**config.mk**
```make
export PLATFORM = ihp-sg13g2
export DESIGN_NAME = seg_scan_bcd
export DESIGN_NICKNAME = d
export VERILOG_FILES = /design/src/rtl/seg_scan_bcd.sv
export SDC_FILE = /design/constraint.sdc
export NUM_CORES = 1
export LEC_CHECK = 0
export ABC_AREA = 1
export BUFFER_PORTS_ARGS = -buffer_cell sg13g2_buf_4
export CELL_PAD_IN_SITES_DETAIL_PLACEMENT = 1
export CELL_PAD_IN_SITES_GLOBAL_PLACEMENT = 1
export CORE_MARGIN = 18
export CORE_UTILIZATION = 50
export DETAILED_ROUTE_END_ITERATION = 12
export PLACE_DENSITY_LB_ADDON = 0.1
export SLEW_MARGIN = 20
export SYNTH_ARGS = -nofsm -noshare
export SYNTH_HDL_FRONTEND = slang
export SYNTH_SLANG_ARGS = --single-unit
```
**constraint.sdc**
```tcl
create_clock -name freq_source -period 8.8 [get_ports freq_source]
set_input_delay 0.88 -clock freq_source [delete_from_list [all_inputs] [get_ports freq_source]]
set_output_delay 0.88 -clock freq_source [all_outputs]
set_load 0.05 [all_outputs]
```
**src/rtl/seg_scan_bcd.sv**
```systemverilog
// Binary-to-BCD display driver: sequential double-dabble conversion into a
// held display register, scanned across GROUPS segment buses with DP, blanking and overflow.
module seg_scan_bcd #(
  parameter  int unsigned DIGITS   = 8,
  parameter  int unsigned GROUPS   = 2,
  parameter  int unsigned BIN_W    = 32,
  parameter  int unsigned SCAN_DIV = 1,
  localparam int unsigned DPW      = $clog2(DIGITS) + 1
) (
  input  logic                  freq_source,
  input  logic                  rst,
  input  logic [BIN_W-1:0]      bin_in,
  input  logic                  load,
  input  logic [DPW-1:0]        dp_pos,
  input  logic                  blank_lz,
  output logic                  busy,
  output logic                  done,
  output logic                  ovf,
  output logic [GROUPS*8-1:0]   seg_out,
  output logic [DIGITS-1:0]     an_out
);

  localparam int unsigned DPG = DIGITS / GROUPS;
  localparam int unsigned BW  = DIGITS * 4;
  localparam int unsigned IW  = (DIGITS > 1) ? $clog2(DIGITS) : 1;
  localparam int unsigned PW  = (SCAN_DIV > 1) ? $clog2(SCAN_DIV) : 1;
  localparam int unsigned CW  = $clog2(BIN_W + 1);

  typedef enum logic {S_IDLE, S_CONV} state_t;

  state_t              state_q, state_d;
  logic [BIN_W-1:0]    sr_q, sr_d;
  logic [BW-1:0]       bcd_q, bcd_d;
  logic [BW-1:0]       disp_q, disp_d;
  logic [CW-1:0]       cnt_q, cnt_d;
  logic                ovf_acc_q, ovf_acc_d;
  logic                ovf_q, ovf_d;
  logic                done_q, done_d;
  logic [PW-1:0]       presc_q, presc_d;
  logic [IW-1:0]       idx_q, idx_d;
  logic [GROUPS*8-1:0] seg_q, seg_d;
  logic [DIGITS-1:0]   an_q, an_d;

  logic [BW-1:0]       adj;
  logic [BW-1:0]       bcd_shift;
  logic                carry_out;
  logic [3:0]          cur_dig;
  logic                upper_zero;
  logic                run_zero;
  int unsigned         grp;
  logic                dp_hit;
  logic                blank;
  logic [7:0]          seg_byte;

  function automatic logic [6:0] glyph(input logic [3:0] v);
    case (v)
      4'd0:    glyph = 7'h3F;
      4'd1:    glyph = 7'h06;
      4'd2:    glyph = 7'h5B;
      4'd3:    glyph = 7'h4F;
      4'd4:    glyph = 7'h66;
      4'd5:    glyph = 7'h6D;
      4'd6:    glyph = 7'h7D;
      4'd7:    glyph = 7'h07;
      4'd8:    glyph = 7'h7F;
      4'd9:    glyph = 7'h6F;
      default: glyph = 7'h00;
    endcase
  endfunction

  always_ff @(posedge freq_source or posedge rst) begin
    if (rst) begin
      state_q   <= S_IDLE;
      sr_q      <= '0;
      bcd_q     <= '0;
      disp_q    <= '0;
      cnt_q     <= '0;
      ovf_acc_q <= 1'b0;
      ovf_q     <= 1'b0;
      done_q    <= 1'b0;
      presc_q   <= '0;
      idx_q     <= '0;
      seg_q     <= '0;
      an_q      <= '0;
    end else begin
      state_q   <= state_d;
      sr_q      <= sr_d;
      bcd_q     <= bcd_d;
      disp_q    <= disp_d;
      cnt_q     <= cnt_d;
      ovf_acc_q <= ovf_acc_d;
      ovf_q     <= ovf_d;
      done_q    <= done_d;
      presc_q   <= presc_d;
      idx_q     <= idx_d;
      seg_q     <= seg_d;
      an_q      <= an_d;
    end
  end

  // Conversion FSM: add-3 adjust then shift one bit per cycle; publish on the last shift.
  always_comb begin
    state_d   = state_q;
    sr_d      = sr_q;
    bcd_d     = bcd_q;
    disp_d    = disp_q;
    cnt_d     = cnt_q;
    ovf_acc_d = ovf_acc_q;
    ovf_d     = ovf_q;
    done_d    = 1'b0;

    for (int unsigned i = 0; i < DIGITS; i++) begin
      adj[i*4 +: 4] = (bcd_q[i*4 +: 4] >= 4'd5) ? bcd_q[i*4 +: 4] + 4'd3 : bcd_q[i*4 +: 4];
    end
    bcd_shift = {adj[BW-2:0], sr_q[BIN_W-1]};
    carry_out = adj[BW-1];

    case (state_q)
      S_IDLE: begin
        if (load) begin
          sr_d      = bin_in;
          bcd_d     = '0;
          cnt_d     = '0;
          ovf_acc_d = 1'b0;
          state_d   = S_CONV;
        end
      end
      S_CONV: begin
        sr_d      = sr_q << 1;
        bcd_d     = bcd_shift;
        ovf_acc_d = ovf_acc_q | carry_out;
        cnt_d     = cnt_q + CW'(1);
        if (cnt_q == CW'(BIN_W - 1)) begin
          state_d = S_IDLE;
          done_d  = 1'b1;
          disp_d  = bcd_shift;
          ovf_d   = ovf_acc_q | carry_out;
        end
      end
      default: state_d = S_IDLE;
    endcase
  end

  // Scan path: prescaler, digit index and the registered segment/anode image.
  always_comb begin
    presc_d = presc_q + PW'(1);
    idx_d   = idx_q;
    if (presc_q == PW'(SCAN_DIV - 1)) begin
      presc_d = '0;
      idx_d   = (idx_q == IW'(DIGITS - 1)) ? '0 : idx_q + IW'(1);
    end

    cur_dig    = '0;
    upper_zero = 1'b0;
    grp        = 0;
    run_zero   = 1'b1;
    for (int i = int'(DIGITS) - 1; i >= 0; i--) begin
      run_zero = run_zero & (disp_q[i*4 +: 4] == 4'd0);
      if (idx_q == IW'(i)) begin
        cur_dig    = disp_q[i*4 +: 4];
        upper_zero = run_zero;
        grp        = int'(i) / DPG;
      end
    end

    dp_hit = (dp_pos == DPW'(idx_q));
    // A DP at or above this digit keeps it visible, so "0.5" never loses its leading zero.
    blank  = blank_lz && (idx_q != '0) && upper_zero &&
             ((dp_pos >= DPW'(DIGITS)) || (DPW'(idx_q) > dp_pos));

    if (ovf_q) begin
      seg_byte = 8'h40;
    end else begin
      seg_byte = {dp_hit, blank ? 7'h00 : glyph(cur_dig)};
    end

    seg_d = '0;
    for (int unsigned g = 0; g < GROUPS; g++) begin
      if (grp == g) begin
        seg_d[g*8 +: 8] = seg_byte;
      end
    end
    an_d = DIGITS'(1) << idx_q;
  end

  assign busy    = (state_q == S_CONV);
  assign done    = done_q;
  assign ovf     = ovf_q;
  assign seg_out = seg_q;
  assign an_out  = an_q;

endmodule
```
==> run summary, run 1 <==
status: finished with violations
violations in the final reports: max-fanout violations
number of levels the H-tree was split into: 5
syn avg cell area: 16.88 sq um
max-capacitance violation count: 0
vias in the first global route: 5371
aggregate negative setup slack: 0 ns
Synth-to-Final Area Change: 21.95%
leakage power: 0.5384 uW
Final nets: 850
worst slack on hold paths: 0.2915 ns
GR Layer Usage Metal2: 24.25%
weighted congestion at the end of routability-driven global placement: 0.4989
Yosys top cell area share: 57.70%
startpoint of the worst register-to-register path: busy$_DFF_PP0_
switching power as a share of total power: 26.69%
Detailed Place HPWL: 17090 um
initial antenna violation count: 0
initial core utilization: 51.15%
CTS max path bufs: 3
via-per-instance ratio: 6.205
routed wire length per instance: 27.78 um
RSZ-0062 raised after global routing: false
Starting DRT DRC Count: 257
hold_sp: bcd_q[6]$_DFFE_PP0P_
R2R setup slack: 6.84 ns
portion of total power attributed to sequential cells: 48.1%
boundary pin count: 67
clock period minus final worst setup slack: 1.959 ns
total vias in the final route: 5045
required arrival time at the worst endpoint: 9.05 ns
combinational power share: 22.7%
IO buf count: 66
type of destination of the critical path: flop
setup clock skew after layout: 0.005885 ns
total clock buffers created by CTS: 49
power density of the placed cells: 187.8 nW/um^2
net count after synthesis: 709
Worst setup SP type: flop
cell chosen for the clock root: buf_8
wire length of the first global-routing pass: 36220 um
biggest area contributors in the synthesized netlist: dfrbpq_1 (58%), o21ai_1 (7.9%), nand2_1 (5.3%)
net switching power of the design: 690.4 uW
endpoints failing setup: 0
synthesized flop and latch total: 133
cts hold-fix bufs: 0
post-CTS setup buffer count: 0
well-tap cell count: 0
number of iterations in the first detailed-routing pass: 4
worst path setup slack after routing: 6.841 ns
layout cell share with drive strength beyond 1: 18.20%
number of rows in the core area: 39
measured slew at the worst slew-check pin: 0.3654 ns
die span in y: 186.3 um
CTS tree: done
width of the die: 186.3 um
endpoint of the lowest-slack register-to-register path: disp_q[31]$_DFFE_PP0P_
total congestion overflow: 0
GRT Overall Usage: 9.121%
routing usage on Metal4: 0.03894%
worst ir drop on vdd: 3015 uV
worst hold path stage count: 2
netlist area before placement: 11290 sq um
list of most frequent post-synthesis cells: dfrbpq_1 (133), inv_1 (101), o21ai_1 (98), nand2_1 (82), nor2_1 (54)
post-cts gate resize count: 0
full die area: 34700 sq um
DRT Wirelength: 22590 um
type of the worst setup path: flop to flop
clock latency of the later-clocked register in the worst-skew pair: 0.37 ns
gr busiest metal: Metal2
leading cell type by number of instances after synthesis: dfrbpq_1
Place WS: 6.550 ns
clock transition at the registers of the reported paths: 0.03 ns
capture endpoint of the worst hold path: bcd_q[6]$_DFFE_PP0P_
count of final hold-check violations: 0
cell count after synthesis: 669
maximum fanout count along the critical path: 8
worst reg2reg path depth: 11
timing-limited maximum frequency: 0.5104 GHz
share of total power in the clock network: 29.2%
post-route DRC violation count: 0
antenna cell count: 0
Metal3 Resource Use GR: 13.39%
Yosys top cell by area: dfrbpq_1
share of synthesized area occupied by flip-flops and latches: 57.70%
number of routed nets with antenna violations: 0
Pins Over Slew Limit: 0
min-delay worst type: flop to flop
P_int: 1896 uW
max-fanout violation count: 1
data arrival time of the critical path: 2.20 ns
utilization after layout: 62.38%
Max transition margin: 85.43%
largest net degree at the start of global routing: 17
sink count of the clock tree: 133
main flop type after synthesis: dfrbpq_1
synthesis warning total: 1
post-route clock period utilization: 22.26%
fill cell total of the finished layout: 1397
standard cell core area: 22080 sq um
distinct cell type count after synthesis: 34
critical path: stages (launching register included):
cell,delay [ns]
dfrbpq_1,0.23
nand2_1,0.15
nor2_1,0.12
inv_1,0.06
nor2b_1,0.13
nand2_2,0.10
nor2_1,0.07
nand2_1,0.23
buf_1,0.20
buf_1,0.18
buf_1,0.20
mux2_1,0.16
cell families after synthesis:
group,count (synthesis),synth area share [%]
AO/OA/AOI/OAI,179,15.20
XOR/XNOR,17,2.185
buffers and inverters,138,9.111
flip-flops,133,57.70
multiplexers,10,1.607
AND/OR/NAND/NOR,192,14.19
how the worst max path moves through the flow:
stage / from / end / slack, ns / cells past startpoint
2_1_floorplan: rst / an_out[0]$_DFF_PP0_ / 5.44 / 1
3_3_place_gp: rst / bcd_q[10]$_DFFE_PP0P_ / 6.59 / 6
3_5_place_dp: rst / bcd_q[9]$_DFFE_PP0P_ / 6.55 / 6
4_1_cts: busy$_DFF_PP0_ / disp_q[31]$_DFFE_PP0P_ / 6.81 / 11
5_1_grt: busy$_DFF_PP0_ / disp_q[13]$_DFFE_PP0P_ / 6.63 / 11
6_report: busy$_DFF_PP0_ / disp_q[31]$_DFFE_PP0P_ / 6.84 / 11
per-layer routing:
layer	wire [um]	vias up	part of all wire [%]
Metal1	-	2594	-
Metal3	9475	87	42
Metal4	402	0	1.8
Metal5	0	-	0
Metal2	12710	2364	56
layout by cell type (no fill, tap or decap), drive strengths merged, types with 5 or more instances in the layout:
master and instances:
nor2b 5, nand2 94, mux2 10, dfrbpq 133, nand3 6, a22oi 44, xnor2 16, o21ai 98
buf 167, a21oi 34, nor4 8, nor2 58, nor3 14, inv 115
power by group through the flow:
stage	registers (uW)	logic, uW	clock network (uW)
3_5_place_dp	1250	577	0
4_1_cts	1250	589	762
6_report	1240	588	755
2_1_floorplan	1250	387	0
5_1_grt	1260	662	791
3_3_place_gp	1240	541	0
area by class of cell:
type	count	area, sq um	area share [%]
sequential	133	6516	47.31
clock inverter	5	27.22	0.1976
inverter	110	640.5	4.651
multi-input combinational	398	3749	27.22
clock buffer	49	1504	10.92
timing repair buffer	118	1335	9.697
flip-flops by register name, summed over array words and instances (netlist names):
| name | count |
|---|---|
| idx_q | 3 |
| disp_q | 32 |
| sr_q | 32 |
| ovf | 1 |
| ovf_acc_q | 1 |
| bcd_q | 32 |
| cnt_q | 6 |
| busy | 1 |
| an_out | 8 |
| done | 1 |
| seg_out | 16 |
per-stage QoR:
| stage | total power [uW] | instance area [sq um] | instances |
|---|---|---|---|
| after floorplan | 1637 | 11290 | 669 |
| after global placement | 1782 | 12240 | 759 |
| after detailed placement | 1824 | 12240 | 759 |
| after CTS | 2596 | 13770 | 813 |
| after global routing | 2717 | 13770 | 813 |
| final | 2587 | 13770 | 813 |
(Power assumes the default switching activity.)
==> run 2, diff against run 1 <==
--- a/config.mk
+++ b/config.mk
@@ -10,7 +10,7 @@
 export CELL_PAD_IN_SITES_DETAIL_PLACEMENT = 1
 export CELL_PAD_IN_SITES_GLOBAL_PLACEMENT = 1
 export CORE_MARGIN = 18
-export CORE_UTILIZATION = 50
+export CORE_UTILIZATION = 43
 export DETAILED_ROUTE_END_ITERATION = 12
 export PLACE_DENSITY_LB_ADDON = 0.1
 export SLEW_MARGIN = 20
==> constraint.sdc (replaced) <==
create_clock -name freq_source -period 1.7 [get_ports freq_source]
set_input_delay 0.17 -clock freq_source [delete_from_list [all_inputs] [get_ports freq_source]]
set_output_delay 0.17 -clock freq_source [all_outputs]
set_load 0.05 [all_outputs]
==> run 2 against run 1 <==
Die area increased by 13%. Clock power rose to 5.2 times the previous value. Critical path depth stayed put. Sequential power rose to 5.2 times the previous value. Wire length rose by 1.8%. Register-to-register slack got worse by 6.7 ns. The flow still finishes with violations (max-fanout violations). Critical path type unchanged. Sequential share of layout area shrank 1.5 points. Global-route usage is 1.1 points lower. Highest routed layer is now Metal5. Non-clock buffer count is 37 higher. Hold slack worse by 0.27 ns. Final cell count increased by 4.6%. Combinational power rose to 5.1 times the previous value.
==> run summary, run 2 (synthesis results as in run 1) <==
status: finished with violations
violations in the final reports: max-fanout violations
Detailed Place HPWL: 17170 um (+0.48%)
most common cell after layout, fill and taps aside: dfrbpq_1
initial core utilization: 43.97% (-7.2 points)
power density of the placed cells: 942.0 nW/um^2 (+400%)
Sequential cell area: 6521 sq um (about the same)
number of rows in the core area: 42 (+7.7%)
RSZ-0062 raised after global routing: true
measured slew at the worst slew-check pin: 0.2577 ns (-0.1077 ns)
Final Power: 13420 uW (+420%)
largest registers in the final layout: bcd_q (32), disp_q (32), sr_q (32)
layout cell share with drive strength beyond 1: 19.06% (+0.85 points)
total congestion overflow: 0 (unchanged)
number of levels the H-tree was split into: 5 (unchanged)
total length of routed Metal3 wires: 10130 um (+6.9%)
area taken by multi-input logic gates: 3752 sq um (about the same)
type of destination of the critical path: flop
detailed-routing wirelength on Metal2: 12670 um (-0.32%)
standard cell core area: 25680 sq um (+16%)
aggregate negative setup slack: 0 ns (unchanged)
largest net degree at the start of global routing: 17 (unchanged)
setup clock skew after layout: 0.007129 ns (+0.001244 ns)
Worst setup SP type: flop
post-route clock period utilization: 91.18% (+69 points)
clock period minus final worst setup slack: 1.550 ns (-0.4092 ns)
sink count of the clock tree: 133 (unchanged)
worst ir drop on vdd: 6330 uV (+110%)
number of routed nets with antenna violations: 0 (unchanged)
Starting DRT DRC Count: 207 (-19%)
number of iterations in the first detailed-routing pass: 4 (unchanged)
clock latency of the later-clocked register in the worst-skew pair: 0.37 ns (about the same)
IO buf count: 66 (unchanged)
required arrival time at the worst endpoint: 1.93 ns (-7.12 ns)
timing-limited maximum frequency: 0.6451 GHz (+26%)
full die area: 39230 sq um (+13%)
routed length on Metal4: 197 um (-51%)
total clock buffers created by CTS: 49 (unchanged)
via-per-instance ratio: 6.046 (-2.6%)
portion of total power attributed to sequential cells: 48.0% (about the same)
antenna cell count: 0 (unchanged)
P_int: 9872 uW (+420%)
routed wire length per instance: 27.06 um (-2.6%)
min-delay worst type: input pin to flop
max-capacitance violation count: 0 (unchanged)
post-route DRC violation count: 0 (unchanged)
cell chosen for the clock root: buf_8
hold_sp: bin_in[22]
type of the worst setup path: flop to flop
clock transition at the registers of the reported paths: 0.02 ns (about the same)
Final nets: 887 (+4.4%)
Top Metal Used: Metal5
initial antenna violation count: 0 (unchanged)
Synth-to-Final Area Change: 26.16%
GRT Overall Usage: 8.037% (-1.1 points)
well-tap cell count: 0 (unchanged)
data arrival time of the critical path: 1.78 ns (-0.42 ns)
worst setup path startpoint: idx_q[1]$_DFF_PP0_
combinational power share: 22.5% (-0.2 points)
leakage power: 0.7449 uW (+38%)
max-fanout violation count: 1 (unchanged)
weighted congestion at the end of routability-driven global placement: 0.5279 (+5.8%)
switching power as a share of total power: 26.44% (-0.26 points)
CTS max path bufs: 3 (unchanged)
commonest cells after routing, fill and taps aside: dfrbpq_1 (130), inv_1 (105), o21ai_1 (98)
fill cell total of the finished layout: 1658 (+19%)
count of final hold-check violations: 0 (unchanged)
CTS tree: done
maximum fanout count along the critical path: 8 (unchanged)
boundary pin count: 67 (unchanged)
total vias in the final route: 5139 (+1.9%)
DRT Wirelength: 23000 um (+1.8%)
net switching power of the design: 3548 uW (+410%)
vias in the first global route: 5553 (+3.4%)
wire length of the first global-routing pass: 36940 um (+2.0%)
Pins Over Slew Limit: 0 (unchanged)
share of total power in the clock network: 29.5% (+0.3 points)
Max transition margin: 89.72% (+4.3 points)
endpoints failing setup: 0 (unchanged)
die span in y: 198.1 um (+6.3%)
startpoint of the worst register-to-register path: idx_q[1]$_DFF_PP0_
width of the die: 198.1 um (+6.3%)
[run 2: changes by cell type in the layout (fill, tap and decap cells not counted), sizes merged]
cell / previous run / this run
buf: 167 / 186
dlygate4sd3: 0 / 18
[run 2: final cells by class]
class | count | share of cell area [%]
clock inverters | 5 | 0.1910
clock buffers | 49 | 10.56
repair buffers | 155 | 12.63
inverters | 110 | 4.508
flip-flops and latches | 133 | 45.77
multi-input cells | 398 | 26.34
[run 2: power by group through the flow]
stage | Sequential [uW] | Clock (uW) | Combinational [uW]
after floorplan | 6450 | 0 | 2000
after global placement | 6430 | 0 | 2820
after detailed placement | 6470 | 0 | 2960
after CTS | 6450 | 4000 | 3020
after global routing | 6540 | 4160 | 3410
final | 6450 | 3960 | 3020
[run 2: final timing paths]
kind                                              end  slack (ns)  cells past startpoint
worst max-delay path             seg_out[3]$_DFF_PP0_        0.15                     11
worst min-delay path             sr_q[22]$_DFFE_PP0P_        0.02                      3
worst max register to register   seg_out[3]$_DFF_PP0_        0.15                     11
worst min register to register  bcd_q[10]$_DFFE_PP0P_        0.29                      2
max in group asynchronous        seg_out[9]$_DFF_PP0_        1.08                      5
min in group asynchronous       bcd_q[17]$_DFFE_PP0P_        0.19                      3
[run 2: metrics by stage]
step	area, sq um	hold WS (ns)	std cells	worst slack, ns	util, %
after floorplan	11290	0.2658	669	0.1597	-
after global placement	12380	0.2777	775	0.06361	48.22
after detailed placement	12380	0.2823	775	-0.01663	48.22
after CTS	14210	0.00001649	847	0.1248	55.32
after global routing	14250	0.006204	850	-0.01682	55.48
final	14250	0.02315	850	0.1500	55.48
[run 2: per-layer routing]
| metal | global-route usage (%) | up-vias |
|---|---|---|
| Metal5 | 0 | - |
| Metal1 | - | 2668 |
| Metal4 | 0.1244 | 5 |
| Metal2 | 20.31 | 2413 |
| Metal3 | 12.57 | 53 |
[run 2: critical path: stages (launching register included)]
cell and delay, ns:
dfrbpq_2 0.23, nor2_2 0.07, nand2_2 0.06, inv_4 0.04, a22oi_1 0.08, nand3_1 0.10, nor4_2 0.26, inv_4 0.08
o21ai_1 0.16, nand3_1 0.13, buf_4 0.12, nor3_1 0.08
[run 2: repair_timing]
item | in CTS | in global routing
pin swaps | 1 | 3
resized for setup | 0 | 4
hold buffers | 17 | 1
setup buffers | 1 | 2
endpoints found under the hold margin | 17 | 1
endpoints found under the setup margin | 6 | 16
==> run 3, diff against run 2 <==
--- a/config.mk
+++ b/config.mk
@@ -6,12 +6,12 @@
 export NUM_CORES = 1
 export LEC_CHECK = 0
 export ABC_AREA = 1
-export BUFFER_PORTS_ARGS = -buffer_cell sg13g2_buf_4
 export CELL_PAD_IN_SITES_DETAIL_PLACEMENT = 1
 export CELL_PAD_IN_SITES_GLOBAL_PLACEMENT = 1
 export CORE_MARGIN = 18
-export CORE_UTILIZATION = 43
+export CORE_UTILIZATION = 45
 export DETAILED_ROUTE_END_ITERATION = 12
+export DONT_BUFFER_PORTS = 1
 export PLACE_DENSITY_LB_ADDON = 0.1
 export SLEW_MARGIN = 20
 export SYNTH_ARGS = -nofsm -noshare
==> run 3 against run 2 <==
Combinational power is 11% lower. The flow still finishes with violations (max-fanout violations). Clock power is essentially flat. Sequential share of layout area up 2.6 points. Wire length fell by 2.1%. Die area down 3.6%. Register-to-register slack better by 0.02 ns. Hold slack gained 0.0063 ns. Total power down 1.3%. Core utilization down 0.39 points.
==> run summary, run 3 (synthesis results as in run 1) <==
initial antenna violation count: 0 (unchanged)
wire length of the first global-routing pass: 36220 um (-1.9%)
CTS tree: done
most common cell after layout, fill and taps aside: dfrbpq_1
largest net degree at the start of global routing: 17 (unchanged)
status: finished with violations
design area: 13480 sq um (-5.4%)
detailed-routing wirelength on Metal2: 12290 um (-3.0%)
routed wire length per instance: 28.46 um (+5.2%)
worst setup path startpoint: idx_q[1]$_DFF_PP0_
DRT Wirelength: 22510 um (-2.1%)
Detailed Place HPWL: 16490 um (-3.9%)
max-fanout violation count: 1 (unchanged)
total vias in the final route: 4926 (-4.1%)
crit path to: seg_out[13]$_DFF_PP0_
routed length on Metal4: 228 um (+16%)
worst ir drop on vdd: 23370 uV (+270%)
initial core utilization: 46.14% (+2.2 points)
power density of the placed cells: 982.6 nW/um^2 (+4.3%)
cells traversed along the worst timing path: nor2_2, nand2_2, inv_4, a22oi_1, nand3_1, nor4_2, inv_4, o21ai_1, nand3_1, buf_4, nor3_1
Pins Over Slew Limit: 0 (unchanged)
post-route clock period utilization: 90.01% (-1.2 points)
width of the die: 194.4 um (-1.8%)
Synth-to-Final Area Change: 19.38%
Place WS: -0.05774 ns (-0.04111 ns)
clock period minus final worst setup slack: 1.530 ns (-0.01981 ns)
boundary pin count: 67 (unchanged)
maximum fanout count along the critical path: 8 (unchanged)
sink count of the clock tree: 133 (unchanged)
worst reg2reg path depth: 11 (unchanged)
min-delay worst type: input pin to flop
RSZ-0062 raised after global routing: false
GRT Overall Usage: 8.199% (+0.16 points)
vias in the first global route: 5485 (-1.2%)
type of destination of the critical path: flop
number of routed nets with antenna violations: 0 (unchanged)
clock transition at the registers of the reported paths: 0.02 ns (about the same)
antenna cell count: 0 (unchanged)
Worst setup SP type: flop
standard cell core area: 24470 sq um (-4.7%)
full die area: 37800 sq um (-3.6%)
total clock buffers created by CTS: 49 (unchanged)
number of rows in the core area: 41 (-2.4%)
IO buf count: 0 (-100%)
startpoint of the worst register-to-register path: idx_q[1]$_DFF_PP0_
data arrival time of the critical path: 1.76 ns (-0.02 ns)
number of iterations in the first detailed-routing pass: 4 (unchanged)
count of final hold-check violations: 0 (unchanged)
Starting DRT DRC Count: 190 (-8.2%)
max-capacitance violation count: 0 (unchanged)
Post-DP Area: 11390 sq um (-8.0%)
well-tap cell count: 0 (unchanged)
Worst path max stage delay: 0.27 ns (about the same)
post-route DRC violation count: 0 (unchanged)
setup clock skew after layout: 0.008441 ns (+0.001312 ns)
worst path setup slack after routing: 0.1698 ns (+0.01982 ns)
clock latency of the later-clocked register in the worst-skew pair: 0.37 ns (about the same)
weighted congestion at the end of routability-driven global placement: 0.5617 (+6.4%)
commonest cells after routing, fill and taps aside: dfrbpq_1 (131), inv_1 (105), o21ai_1 (98)
die span in y: 194.4 um (-1.8%)
layout cell share with drive strength beyond 1: 12.14% (-6.9 points)
required arrival time at the worst endpoint: 1.93 ns (about the same)
CTS max path bufs: 3 (unchanged)
via-per-instance ratio: 6.228 (+3.0%)
endpoint of the lowest-slack register-to-register path: seg_out[13]$_DFF_PP0_
type of the worst setup path: flop to flop
measured slew at the worst slew-check pin: 0.3249 ns (+0.06720 ns)
total length of routed Metal3 wires: 9991 um (-1.4%)
number of levels the H-tree was split into: 5 (unchanged)
slowest stage cell, crit path: dfrbpq_1
Max transition margin: 87.04% (-2.7 points)
Final nets: 828 (-6.7%)
worst slack on hold paths: 0.02950 ns (+0.006348 ns)
leakage power: 0.7132 uW (-4.3%)
violations in the final reports: max-fanout violations
R2R setup slack: 0.17 ns (+0.02 ns)
largest registers in the final layout: bcd_q (32), disp_q (32), sr_q (32)
timing-limited maximum frequency: 0.6535 GHz (+1.3%)
total congestion overflow: 0 (unchanged)
endpoints failing setup: 0 (unchanged)
cell chosen for the clock root: buf_8
## run 3: changes by cell type in the layout (fill, tap and decap cells not counted), sizes merged
| cell | before | now |
|---|---|---|
| buf | 186 | 112 |
| dlygate4sd3 | 18 | 33 |
## run 3: stage by stage
| stage | util [%] | total power [uW] | cells | TNS (ns) |
|---|---|---|---|---|
| after floorplan | - | 8453 | 669 | 0 |
| after global placement | 46.53 | 9098 | 703 | 0 |
| after detailed placement | 46.53 | 9261 | 703 | -0.2848 |
| after CTS | 55.05 | 13330 | 791 | 0 |
| after global routing | 55.08 | 13980 | 791 | 0 |
| final | 55.08 | 13250 | 791 | 0 |
## run 3: how the worst min path moves through the flow
stage                       endpoint  slack, ns  cells past startpoint                   from
2_1_floorplan  disp_q[2]$_DFFE_PP0P_       0.27                      2  disp_q[2]$_DFFE_PP0P_
3_3_place_gp     sr_q[0]$_DFFE_PP0P_       0.27                      2              bin_in[0]
3_5_place_dp   bcd_q[14]$_DFFE_PP0P_       0.28                      2  bcd_q[14]$_DFFE_PP0P_
4_1_cts        seg_out[15]$_DFF_PP0_      0.007                      4              dp_pos[3]
5_1_grt         seg_out[7]$_DFF_PP0_      0.002                      4              dp_pos[3]
6_report       seg_out[15]$_DFF_PP0_       0.03                      4              dp_pos[3]
## run 3: cell type report
type | instances | area [sq um]
clock inverter | 5 | 27.22
sequential | 133 | 6519
fill | 1562 | 10990
multi-input combinational | 398 | 3752
clock buffer | 49 | 1504
timing repair buffer | 96 | 1036
inverter | 110 | 642.3
## run 3: timing repair
| action | CTS | global route |
|---|---|---|
| hold endpoints to repair | 34 | 0 |
| pin swaps | 1 | 0 |
| resized for setup | 0 | 3 |
| hold buffers | 33 | 0 |
| setup endpoints to repair | 8 | 41 |
| setup buffers | 1 | 0 |
## run 3: power breakdown
group          switching, uW  total (uW)  internal (uW)
clock                   1150        3940           2790
sequential               659        6600           5940
combinational           1680        2700           1020
## run 3: routing by layer
layer / share of wire [%] / global-route usage [%]
Metal5: 0 / 0
Metal4: 1.0 / 0.1162
Metal3: 44 / 12.81
Metal2: 55 / 20.79
## run 3: critical path: cells and delay by family, from the launching register on
kind                   cells  cell delay [ns]
DFF                        1             0.27
buffers and inverters      3             0.24
AOI/OAI and AO/OA          2             0.20
and+or+nand+nor            6             0.68
